## config.mk

```make
export PLATFORM = asap7
export DESIGN_NAME = complex_accumulator
export DESIGN_NICKNAME = d
export VERILOG_FILES = /design/src/rtl/complex_acc_pkg.sv /design/src/rtl/cplx_acc_lane.sv /design/src/rtl/complex_accumulator.sv
export SDC_FILE = /design/constraint.sdc
export NUM_CORES = 1
export LEC_CHECK = 0
export BUFFER_PORTS_ARGS = -buffer_cell BUFx2_ASAP7_75t_R
export CORE_AREA = 1 1 27.9 28.1
export CORNER = BC
export CTS_CLUSTER_SIZE = 40
export DETAILED_ROUTE_END_ITERATION = 7
export DIE_AREA = 0 0 28.9 29.1
export GPL_TIMING_DRIVEN = 0
export PLACE_DENSITY_LB_ADDON = 0.2
export SLEW_MARGIN = 10
export SYNTH_ARGS = -nofsm -noshare
export SYNTH_HDL_FRONTEND = slang
export SYNTH_SLANG_ARGS = --single-unit
```

## constraint.sdc

```tcl
# times in ps, capacitances in fF
create_clock -name clk -period 430 [get_ports clk]
set_input_delay 86 -clock clk [delete_from_list [all_inputs] [get_ports clk]]
set_output_delay 86 -clock clk [all_outputs]
set_load 10 [all_outputs]
```

## src/rtl/complex_acc_pkg.sv

```systemverilog
// Shared types and defaults for the complex accumulator slice.
package complex_acc_pkg;

    localparam int PW_DEF = 64;
    localparam int AW_DEF = 80;
    localparam int LW_DEF = 16;

    // Widest accumulator the sign-extension helper can produce.
    localparam int SEXT_W = 128;

    typedef enum logic [1:0] {
        ST_IDLE  = 2'd0,
        ST_ACCUM = 2'd1,
        ST_DONE  = 2'd2
    } state_e;

    // Replicate bit msb of v into every higher bit position.
    function automatic logic [SEXT_W-1:0] sext(input logic [SEXT_W-1:0] v,
                                               input logic [6:0]        msb);
        logic [SEXT_W-1:0] r;
        r = '0;
        for (int i = 0; i < SEXT_W; i++) begin
            r[i] = (i <= int'(msb)) ? v[i] : v[msb];
        end
        return r;
    endfunction

endpackage

```

## src/rtl/cplx_acc_lane.sv

```systemverilog
// One accumulator lane: AW-bit wrapping signed sum with a sticky overflow flag.
module cplx_acc_lane
    import complex_acc_pkg::*;
#(
    parameter int PW = PW_DEF,
    parameter int AW = AW_DEF
) (
    input  logic          clk,
    input  logic          rst_n,
    input  logic          clr,
    input  logic          add,
    input  logic [PW-1:0] prod,
    output logic [AW-1:0] acc,
    output logic          ovf
);

    logic [AW-1:0] acc_q, acc_d;
    logic          ovf_q, ovf_d;
    logic [AW-1:0] ext;
    logic [AW-1:0] sum;
    logic          ovf_add;

    // Sign-extend the product, add it, and flag a same-sign add whose result flips sign.
    always_comb begin
        ext     = AW'(sext(SEXT_W'(prod), 7'(PW - 1)));
        sum     = acc_q + ext;
        ovf_add = (acc_q[AW-1] == ext[AW-1]) && (sum[AW-1] != acc_q[AW-1]);
        acc_d   = acc_q;
        ovf_d   = ovf_q;
        if (clr) begin
            acc_d = '0;
            ovf_d = 1'b0;
        end else if (add) begin
            acc_d = sum;
            ovf_d = ovf_q | ovf_add;
        end
    end

    // Lane state registers.
    always_ff @(posedge clk or negedge rst_n) begin
        if (!rst_n) begin
            acc_q <= '0;
            ovf_q <= 1'b0;
        end else begin
            acc_q <= acc_d;
            ovf_q <= ovf_d;
        end
    end

    assign acc = acc_q;
    assign ovf = ovf_q;

endmodule

```

## src/rtl/complex_accumulator.sv

```systemverilog
// Accumulates a programmed number of complex products into wide real/imag sums.
//
// Handshake: a product transfers on a rising edge where in_valid && in_ready;
// in_ready depends only on state (high in ACCUM). A result transfers on a
// rising edge where out_valid && out_ready; out_valid is high only in DONE and
// acc/ovf are held stable for the whole time out_valid is high.
module complex_accumulator
    import complex_acc_pkg::*;
#(
    parameter int PW = PW_DEF,
    parameter int AW = AW_DEF,
    parameter int LW = LW_DEF
) (
    input  logic          clk,
    input  logic          rst_n,
    input  logic          start,
    input  logic [LW-1:0] len,
    input  logic          in_valid,
    output logic          in_ready,
    input  logic [PW-1:0] pr,
    input  logic [PW-1:0] pi,
    output logic          out_valid,
    input  logic          out_ready,
    output logic [AW-1:0] acc_r,
    output logic [AW-1:0] acc_i,
    output logic          ovf_r,
    output logic          ovf_i,
    output logic          busy,
    output state_e        dbg_state
);

    state_e        state_q, state_d;
    logic [LW-1:0] count_q, count_d;
    logic          lane_clr;
    logic          lane_add;

    // Next-state, remaining-count and lane-enable logic.
    always_comb begin
        state_d  = state_q;
        count_d  = count_q;
        lane_clr = 1'b0;
        lane_add = 1'b0;
        case (state_q)
            ST_IDLE: begin
                if (start) begin
                    lane_clr = 1'b1;
                    count_d  = len;
                    state_d  = (len == '0) ? ST_DONE : ST_ACCUM;
                end
            end
            ST_ACCUM: begin
                if (in_valid) begin
                    lane_add = 1'b1;
                    count_d  = count_q - LW'(1);
                    if (count_q == LW'(1)) begin
                        state_d = ST_DONE;
                    end
                end
            end
            ST_DONE: begin
                if (out_ready) begin
                    state_d = ST_IDLE;
                end
            end
            default: state_d = ST_IDLE;
        endcase
    end

    // Control registers.
    always_ff @(posedge clk or negedge rst_n) begin
        if (!rst_n) begin
            state_q <= ST_IDLE;
            count_q <= '0;
        end else begin
            state_q <= state_d;
            count_q <= count_d;
        end
    end

    cplx_acc_lane #(.PW(PW), .AW(AW)) u_lane_r (
        .clk   (clk),
        .rst_n (rst_n),
        .clr   (lane_clr),
        .add   (lane_add),
        .prod  (pr),
        .acc   (acc_r),
        .ovf   (ovf_r)
    );

    cplx_acc_lane #(.PW(PW), .AW(AW)) u_lane_i (
        .clk   (clk),
        .rst_n (rst_n),
        .clr   (lane_clr),
        .add   (lane_add),
        .prod  (pi),
        .acc   (acc_i),
        .ovf   (ovf_i)
    );

    assign in_ready  = (state_q == ST_ACCUM);
    assign out_valid = (state_q == ST_DONE);
    assign busy      = (state_q != ST_IDLE);
    assign dbg_state = state_q;

endmodule

```

==> run metrics, run 1 <==
Cells after Synth=2,703; Total Power=just over 8 mW; main flop type after synthesis=DFFASRHQNx1; Fin Setup TNS=0 ps; CP dominant cell by count=OA211x2; ys async rst share=1.000; end of the critical path=u_lane_r.acc[74]; Pleak=roughly 230 nW; reg-to-reg slack, setup=roughly 43 ps; Reg clk slew, reported paths=13 ps; maximum clock rate=2.585 GHz; FP Rows=100; most frequent cells in the layout=400 x BUFx2, 389 x AO21x1, 320 x AND2x2; min Tclk post-route=between 300 and 400 ps; Yosys reg bits=180; drt drc=0; Horiz. Die Dim=28.90 um; PortBufs=309; Final setup viols=0; synth unique cells=51; Max VDD drop=7.656 mV; RSZ-0062 raised after global routing=false; crit path kind=flip-flop to flip-flop; post-synthesis cell area=322.6 sq um; global-route wire length before repair=14.33 mm; Avg Inst Size Synth=0.1193 sq um; sequential area share after synthesis=0.2115; Worst Max-Slew Pin Slew=121.5 ps; DRT Pass-1 Iters=6; CP max FO=5; cell taking the most area after synthesis=DFFASRHQNx1; worst-path cell with the longest stage delay=DFFASRHQNx1; Setup Skew=~16 ps; Core Region=724.6 sq um; H-tree depth=4; Rel. slew slack=0.6202; dpl ws=4.020 ps; max incr delay on CP=44 ps; Initial Utilization=0.4451; Die ar.=841.0 sq um; layout cell share with drive strength beyond 1=0.4420; yosys warns=1; Total Routing Usage GR=0.1347; CTS root buf=BUFx8; endpoints failing hold=0; cts hold-fix bufs=0; Via density=around 8.3; post-CTS sizing=0; total number of vias=approximately 29,000; status=finished, final reports clean; Total Wirelength=9.731 mm; origin of the worst setup path=u_lane_r.acc[0]; P per Cell Area=22,570 nW/um^2; Die Span Y=29.10 um; Detail Route Antenna Nets=0; Final Max Tran Viols=0; Post-Route Utilization=0.5086; R2R cell count=15; final worst-path cycle share=0.8997; max cap viols=0; worst skew pair latency=a little over 70 ps; crit-path cells=INVx2, AND2x2, FAx1, INVx1, MAJx2, MAJx2, AOI211x1, OA21x2, OA211x2, OR3x1, OA211x2, OA211x2, AO21x1, XNOR2x1, AO32x1; initial DRC count=676; post-DP HPWL=7.877 mm; gpl congestion=0.6433; Critical Path RT=489 ps; Ports=316; R2R Path End=u_lane_r.acc[74]; Worst setup EP type=flip-flop; commonest non-fill, non-tap cell in the layout=BUFx2; vias in the first global route=25,457; startpoint class of the critical path=flip-flop; clock buffer count from CTS=17; total grt overflow=0; Area Overhead vs Synth=14.25%; n_diodes=0; r2r startpoint=u_lane_r.acc[0]; dominant cells by area after synthesis=DFFASRHQNx1 21%, XNOR2x2 11%, AO21x1 11%, AND2x2 8.7%, AND3x1 5.5%; CTS tree=built; Clock Path Buffers=2; Final WS setup=43.12 ps; post-CTS setup buffers=0; share of the synthesized area in the top cell type=0.2115; Worst EP arrival=445 ps; TritonCTS sink count=180; Avg WL per Cell=between 2 and 3 um; largest net degree at the start of global routing=65; Layout Nets=between 3,000 and 4,000; hold crit path type=input port to async pin
-- synth_stat cells, types with 2 or more instances --
cell type,number
INVx1,224
XNOR2x1,3
AOI211x1,14
AO32x1,11
MAJx2,66
AOI221x1,8
AND5x1,20
OAI21x1,149
AO221x2,2
AND3x1,201
OR5x1,14
OA22x2,6
OAI22x1,7
AND2x2,320
OA21x2,125
NAND3x1,11
OA211x2,87
BUFx5,6
XNOR2x2,217
BUFx2,92
OR3x1,59
NAND2x1,91
AND4x1,34
AO211x2,2
NOR2x1,38
AO21x1,389
AND4x2,2
AO22x1,12
OR3x2,2
OR2x2,63
AO222x2,2
AOI22x1,19
INVx2,29
FAx1,2
AOI21x1,56
BUFx3,4
OA222x2,3
BUFx4,3
XOR2x2,41
AO221x1,52
OA31x2,4
DFFASRHQNx1,180
OR4x1,18
NOR3x1,8
-- routing by layer --
metal	vias to the layer above	routed length [um]	global-route usage
M1	10413	-	-
M2	15969	3534	0.3093
M3	2064	4721	0.2708
M4	285	1148	0.04670
M5	6	322	0.03181
M6	0	4	0
M7	-	0	0
-- area by class of cell --
| class | instances | area (sq um) |
|---|---|---|
| Clock inverter | 13 | 1.575 |
| Buffer | 106 | 8.209 |
| Timing Repair Buffer | 312 | 23.53 |
| Fill cell | 4020 | 356.1 |
| Multi-Input combinational cell | 2161 | 234.4 |
| Tie cell | 180 | 7.873 |
| Clock buffer | 19 | 5.715 |
| Inverter | 255 | 11.66 |
| Tap cell | 251 | 7.319 |
| Sequential cell | 180 | 68.23 |
-- state kept, by name, indices dropped and copies added (netlist names) --
register,flops
u_lane_r.acc,80
u_lane_i.acc,80
dbg_state,2
u_lane_i.ovf,1
u_lane_r.ovf,1
count_q,16
-- stage by stage --
step,instances,hold WS [ps],area [sq um]
2_1_floorplan,2882,39.59,330.4
3_3_place_gp,3442,41.69,360.2
3_5_place_dp,3445,42.12,361.2
4_1_cts,3477,14.95,368.5
5_1_grt,3477,16.65,368.5
6_report,3477,17.58,368.5
-- kinds of logic (layout without fill, tap and decap cells) --
logic type | after synthesis | count (layout) | share of synthesized area
compound gates | 951 | 951 | 0.3198
simple gates | 881 | 881 | 0.2489
buf+inv | 361 | 705 | 0.06161
xor+xnor | 261 | 261 | 0.1299
flops | 180 | 180 | 0.2115
fa+ha+maj | 68 | 68 | 0.02812
other cells | 1 | 180 | 0.0001356
-- worst min-delay path by stage --
stage	from	end	slack [ps]	cells past startpoint
finish	rst_n	u_lane_i.acc[59]	18	1
global route	rst_n	u_lane_i.acc[58]	17	1
CTS	rst_n	dbg_state[1]	15	1
detailed placement	count_q[3]	count_q[3]	42	1
global placement	count_q[3]	count_q[3]	42	1
floorplan	count_q[3]	count_q[3]	40	1
-- power by group --
part / leakage, nW / total (mW) / internal (mW) / switching [mW]
logic: 202 / 6.25 / 2.76 / 3.49
registers: 20.7 / 1.35 / 1.02 / 0.332
clock network: 6.62 / 0.718 / 0.406 / 0.312
-- worst max-delay path, delay by kind of cell, from the launching register on --
family                   cells  cell delay (ps)
adder cells (fa/ha/maj)      3               61
AO/OA/AOI/OAI                7              191
flip-flops                   1               44
AND/OR/NAND/NOR              2               40
XOR/XNOR                     1               16
buffers and inverters        2               27
(Power assumes the default switching activity.)
==> run 2: changes to the inputs <==
--- a/config.mk
+++ b/config.mk
@@ -6,14 +6,16 @@
 export NUM_CORES = 1
 export LEC_CHECK = 0
 export BUFFER_PORTS_ARGS = -buffer_cell BUFx2_ASAP7_75t_R
-export CORE_AREA = 1 1 27.9 28.1
+export CORE_AREA = 1 1 28.2 28.4
 export CORNER = BC
 export CTS_CLUSTER_SIZE = 40
 export DETAILED_ROUTE_END_ITERATION = 7
-export DIE_AREA = 0 0 28.9 29.1
+export DIE_AREA = 0 0 29.2 29.4
 export GPL_TIMING_DRIVEN = 0
 export PLACE_DENSITY_LB_ADDON = 0.2
 export SLEW_MARGIN = 10
 export SYNTH_ARGS = -nofsm -noshare
 export SYNTH_HDL_FRONTEND = slang
+export SYNTH_HIERARCHICAL = 1
+export SYNTH_MINIMUM_KEEP_SIZE = 0
 export SYNTH_SLANG_ARGS = --single-unit
==> run metrics, run 2 <==
DRT Pass-1 Iters=4 (-2); wl on M2=3.760 mm (+6.4%); switch share=0.4958 (-0.0007540); Critical Path RT=477 ps (-12 ps); drt drc=0 (unchanged); gpl congestion=0.6309 (-1.9%); status=finished, final reports clean; xor/xnor share of the synthesized area=0.1303 (+0.0003653); crit path kind=flip-flop to flip-flop; most common cell in the netlist=AO21x1; post-synthesis compound-gate area fraction=0.3101 (-0.009625); RSZ-0062 raised after global routing=false; beginning of the worst hold path=len[1]; FP Rows=101 (+1.0%); Avg Inst Size Synth=0.1200 sq um (+0.58%); vias in the first global route=26,192 (+2.9%); Horiz. Die Dim=29.20 um (+1.0%); P_sw=4.598 mW (+11%); post-synthesis cell area=329.9 sq um (+2.3%); n_diodes=0 (unchanged); commonest non-fill, non-tap cell in the layout=BUFx2; PortBufs=302 (-2.3%); Worst Max-Slew Pin Slew=155.8 ps (+34.23 ps); synth unique cells=58 (+14%); clock buffer count from CTS=17 (unchanged); total grt overflow=0 (unchanged); Yosys reg bits=180 (unchanged); Seq pwr share=0.162 (about the same); Area Overhead vs Synth=13.81%; most frequent cells after synthesis=351 x AO21x1, 347 x AND2x2, 241 x AND3x1, 204 x XNOR2x2, 193 x INVx1; Total Routing Usage GR=0.1337 (-0.001070); Core Region=740.7 sq um (+2.2%); r2r startpoint=u_lane_r/acc[0]; M4 GRT Util=0.04805 (+0.001344); ys async rst share=1.000 (unchanged); Final Max Tran Viols=0 (unchanged); initial DRC count=734 (+8.6%); Via density=8.396 (+1.6%); simple-gate area share of the yosys netlist=0.2632 (+0.01428); Initial Utilization=0.4454 (about the same); Layout Nets=3,401 (+1.1%); Area after DPL=368.1 sq um (+1.9%); post-CTS setup buffers=0 (unchanged); Setup Skew=13.60 ps (-2.734 ps); cts hold-fix bufs=0 (unchanged); Detail Route Antenna Nets=0 (unchanged); final worst-path cycle share=0.8875 (-0.01221); worst skew pair latency=70 ps (-3 ps); combinational group share of total power=0.759 (+0.008); endpoints failing hold=0 (unchanged); Fin Setup TNS=0 ps (unchanged); Clock Path Buffers=2 (unchanged); post-CTS sizing=0 (unchanged); Finished Cell Area=375.5 sq um (+1.9%); H-tree depth=4 (unchanged); largest net degree at the start of global routing=67 (+3.1%); CTS tree=built; Clk pwr share=0.079 (-0.007); WHS Path Cells=3; yosys warns=34 (+33); global-route wire length before repair=14.56 mm (+1.6%); cell taking the most area after synthesis=DFFASRHQNx1; dominant cells by area after synthesis=DFFASRHQNx1 21%, XNOR2x2 9.9%, AO21x1 9.3%, AND2x2 9.2%, AND3x1 6.4%; layout cell share with drive strength beyond 1=0.4506 (+0.008610); M3 Use GR=0.2583 (-0.01248); CP max FO=5 (unchanged); total number of vias=29,511 (+2.7%); hold path endpoint=count_q[1]; min Tclk post-route=381.6 ps (-5.252 ps); max cap viols=0 (unchanged); main flop type after synthesis=DFFASRHQNx1; Rel. slew slack=0.5133 (-0.1070); Post-Route Utilization=0.5069 (-0.001632); most used routing layer=M2; area share of fa/ha/maj cells after synthesis=0.02629 (-0.001822); Worst EP arrival=428 ps (-17 ps); startpoint class of the critical path=flip-flop; maximum clock rate=2.620 GHz (+1.4%); Die ar.=858.5 sq um (+2.1%); Avg WL per Cell=2.806 um (+0.25%); most frequent cells in the layout=392 x BUFx2, 351 x AO21x1, 347 x AND2x2; M3 WL post-DR=4.557 mm (-3.5%); post-DP HPWL=7.941 mm (+0.82%); grt M2 use=0.3177 (+0.008480); R2R cell count=14 (-1); M4 wire length=1.228 mm (+7.0%); TritonCTS sink count=180 (unchanged); internal power=4.676 mW (+12%); hold crit path type=input port to flip-flop; Pleak=236.1 nW (+2.8%); reg-to-reg slack, setup=48 ps (+5 ps); Ports=316 (unchanged); Die Span Y=29.40 um (+1.0%); R2R Path End=u_lane_r/acc[76]; Total Wirelength=9.862 mm (+1.3%); Worst setup EP type=flip-flop; Cells after Synth=2,749 (+1.7%); CTS root buf=BUFx8; Reg clk slew, reported paths=15 ps (+2 ps); share of the synthesized area in the top cell type=0.2068 (-0.004730); Max VDD drop=9.831 mV (+28%); P per Cell Area=24,700 nW/um^2 (+9.4%); Final setup viols=0 (unchanged); largest family of logic cells by synthesized area=compound AO/OA/AOI/OAI gates; sequential area share after synthesis=0.2068 (-0.004730)
[run 2: logic make-up (layout without fill, tap and decap cells)]
family / after synthesis / count (layout)
simple gates: 944 / 944
compound gates: 933 / 933
buf+inv: 357 / 693
xor+xnor: 267 / 267
flops: 180 / 180
fa+ha+maj: 65 / 65
other cells: 3 / 180
[run 2: power groups by stage]
| stage | clock, mW | sequential (mW) | combinational, mW |
|---|---|---|---|
| after floorplan | 0 | 1.46 | 5.99 |
| after global placement | 0 | 1.51 | 6.93 |
| after detailed placement | 0 | 1.51 | 6.98 |
| after CTS | 0.740 | 1.50 | 7.00 |
| after global routing | 0.766 | 1.53 | 7.25 |
| final | 0.736 | 1.50 | 7.04 |
[run 2: cell type report]
class,count,area [sq um]
Tie cell,180,7.873
Timing Repair Buffer,305,23.02
Clock buffer,20,5.890
Fill cell,4030,365.2
Tap cell,253,7.377
Inverter,243,11.47
Sequential cell,180,68.23
Multi-Input combinational cell,2209,240.8
Clock inverter,11,1.531
Buffer,114,9.273
[run 2: worst max-delay path by stage]
| stage | slack [ps] | end | depth (start not counted) | startpoint |
|---|---|---|---|---|
| 6_report | 48 | u_lane_r/acc[76] | 14 | u_lane_r/acc[0] |
| 5_1_grt | 39 | u_lane_r/acc[76] | 14 | u_lane_r/acc[0] |
| 4_1_cts | 50 | u_lane_r/acc[76] | 14 | u_lane_r/acc[0] |
| 3_5_place_dp | 15 | u_lane_r/acc[76] | 14 | pr[0] |
| 3_3_place_gp | 16 | u_lane_r/acc[76] | 14 | pr[0] |
| 2_1_floorplan | 72 | u_lane_r/acc[77] | 13 | pr[9] |
[run 2: per-stage QoR]
step | hold WS [ps] | setup WS (ps) | total power [mW] | std cells
after floorplan | 39.04 | 71.99 | 7.454 | 2926
after global placement | 41.67 | 15.89 | 8.447 | 3481
after detailed placement | 41.10 | 15.33 | 8.495 | 3484
after CTS | 29.42 | 50.39 | 9.245 | 3515
after global routing | 25.07 | 38.63 | 9.542 | 3515
final | 29.20 | 48.37 | 9.274 | 3515
[run 2: per-layer routing]
metal | share of wire | up-vias
M7 | 0 | -
M6 | 0.00010 | 0
M5 | 0.032 | 6
M4 | 0.12 | 265
M3 | 0.46 | 2129
M2 | 0.38 | 16533
M1 | - | 10578
[run 2: critical path: stages, from the launching register on]
cell and delay [ps]:
DFFASRHQNx1 54, INVx3 11, NAND2x1 9, FAx1 23
AO21x1 16, OA211x2 24, OA21x2 25, AOI221x1 28
OR3x1 33, NAND2x1 24, AO211x2 34, AND3x1 24
OR4x1 19, AND3x1 19, OA21x2 16
==> run 3: changes to the inputs <==
==> constraint.sdc (replaced) <==
# times in ps, capacitances in fF
create_clock -name clk -period 378 [get_ports clk]
set_input_delay 75.6 -clock clk [delete_from_list [all_inputs] [get_ports clk]]
set_output_delay 75.6 -clock clk [all_outputs]
set_load 10 [all_outputs]
==> run metrics, run 3 (synthesis gave the netlist of run 2 again) <==
status=finished, final reports clean; largest net degree at the start of global routing=67 (unchanged); crit path kind=flip-flop to flip-flop; Via density=8.375 (-0.24%); Ports=316 (unchanged); Total Wirelength=9.870 mm (about the same); CTS tree=built; worst skew pair latency=72 ps (+3 ps); fill count=4,030 (unchanged); Detail Route Antenna Nets=0 (unchanged); max incr delay on CP=49 ps (-5 ps); FP Rows=101 (unchanged); RSZ-0062 raised after global routing=true; n_diodes=0 (unchanged); vias in the first global route=26,198 (+0.023%); cell family with the largest share of critical-path delay=compound AO/OA/AOI/OAI gates; WP buf/inv=1 (unchanged); most frequent cells in the layout=392 x BUFx2, 349 x AO21x1, 347 x AND2x2; commonest non-fill, non-tap cell in the layout=BUFx2; Pleak=236.6 nW (+0.23%); Worst EP arrival=413 ps (-15 ps); worst-path cell with the longest stage delay=DFFASRHQNx1; Post-Route Utilization=0.5075 (+0.0005900); total grt overflow=0 (unchanged); CTS root buf=BUFx8; TritonCTS sink count=180 (unchanged); drt drc=0 (unchanged); H-tree depth=4 (unchanged); global-route wire length before repair=14.56 mm (unchanged); max cap viols=0 (unchanged); hold crit path type=input port to flip-flop; Worst Max-Slew Pin Slew=156.1 ps (+0.3899 ps); crit-path cells=INVx3, NAND2x1, FAx1, AO21x1, OA211x2, OA21x2, AOI221x1, OR3x1, NAND2x2, AO211x2, AND3x1, OR4x1, AND3x1, OA21x2; endpoints failing hold=0 (unchanged); CP max FO=5 (unchanged); layout cell share with drive strength beyond 1=0.4522 (+0.001591); register area=68.23 sq um (unchanged); PortBufs=302 (unchanged); Reg clk slew, reported paths=15 ps (about the same); Area Overhead vs Synth=13.94%; Clock Path Buffers=2 (unchanged); clock buffer count from CTS=17 (unchanged); Initial Utilization=0.4454 (unchanged); Core Region=740.7 sq um (unchanged); final worst-path cycle share=0.9712 (+0.08367); Hold WS=16.47 ps (-12.73 ps); Final Max Tran Viols=0 (unchanged); Max VDD drop=11.16 mV (+14%); wl on M2=3.725 mm (-0.93%); Final setup viols=0 (unchanged); Total Routing Usage GR=0.1337 (unchanged); Avg WL per Cell=2.805 um (about the same); initial DRC count=636 (-13%); Setup Skew=16.69 ps (+3.097 ps); Layout Nets=3,405 (+0.12%); Worst setup EP type=flip-flop; post-DP HPWL=7.941 mm (unchanged); Rel. slew slack=0.5120 (-0.001218); Die ar.=858.5 sq um (unchanged); P per Cell Area=28,100 nW/um^2 (+14%); M3 WL post-DR=4.558 mm (about the same); Die Span Y=29.40 um (unchanged); startpoint class of the critical path=flip-flop; M4 wire length=1.277 mm (+4.0%); DRT Pass-1 Iters=5 (+1); multi-input logic area=240.9 sq um (about the same); min Tclk post-route=367.1 ps (-14.52 ps); total number of vias=29,473 (-0.13%); Horiz. Die Dim=29.20 um (unchanged); maximum clock rate=2.724 GHz (+4.0%); Critical Path RT=424 ps (-53 ps); gpl congestion=0.6309 (unchanged)
[run 3: cell count changes in the layout (fill, tap and decap cells not counted), sizes merged]
cell  before  now
BUF      439  443
[run 3: per-stage QoR]
stage / setup WS [ps] / total power, mW / area [sq um] / instances / TNS, ps
3_5_place_dp: -26.27 / 9.663 / 368.1 / 3484 / -439.6
2_1_floorplan: 27.43 / 8.479 / 337.7 / 2926 / 0
3_3_place_gp: -25.71 / 9.609 / 367.1 / 3481 / -379.2
4_1_cts: 3.996 / 10.52 / 375.6 / 3516 / 0
6_report: 10.89 / 10.56 / 375.9 / 3519 / 0
5_1_grt: -0.7322 / 10.87 / 375.9 / 3519 / -0.7322
[run 3: worst paths after layout]
| kind | from | endpoint | slack [ps] | cells after the start |
|---|---|---|---|---|
| setup / recovery | u_lane_r/acc[0] | u_lane_r/acc[76] | 11 | 14 |
| hold / removal | len[1] | count_q[1] | 16 | 3 |
| setup reg to reg | u_lane_r/acc[0] | u_lane_r/acc[76] | 11 | 14 |
| hold reg to reg | count_q[3] | count_q[3] | 42 | 1 |
| max in group asynchronous | rst_n | u_lane_r/acc[22] | 249 | 3 |
| min in group asynchronous | rst_n | u_lane_i/acc[66] | 30 | 2 |
[run 3: repair_timing]
| action | 4_1_cts | 5_1_grt |
|---|---|---|
| setup buffers | 1 | 3 |
| gates resized for setup | 0 | 3 |
| setup endpoints to repair | 1 | 12 |
| pin swaps | 0 | 4 |
| hold buffers | 0 | 0 |
[run 3: power by group]
part | internal (mW) | switching, mW | leakage (nW)
clock | 0.472 | 0.367 | 6.78
sequential | 1.26 | 0.446 | 20.9
combinational | 3.59 | 4.42 | 209
total | 5.33 | 5.23 | 237
[run 3: worst min-delay path, stage by stage]
cell	delay [ps]
BUFx2	12
AOI21x1	8
OAI22x1	6
[run 3: metal layers]
| metal | GRT usage | vias up | share of wire |
|---|---|---|---|
| M1 | - | 10586 | - |
| M2 | 0.3177 | 16397 | 0.38 |
| M3 | 0.2583 | 2224 | 0.46 |
| M4 | 0.04805 | 260 | 0.13 |
| M5 | 0.03005 | 6 | 0.031 |
| M6 | 0 | 0 | 0 |
| M7 | 0 | - | 0 |
[run 3: layout make-up]
type                            count  area share
Clock inverter                     11    0.004072
Inverter                          243     0.03052
Buffer                            114     0.02467
Tap cell                          253     0.01962
Multi-Input combinational cell   2209      0.6408
Clock buffer                       20     0.01567
Timing Repair Buffer              309     0.06217
Sequential cell                   180      0.1815
Tie cell                          180     0.02094
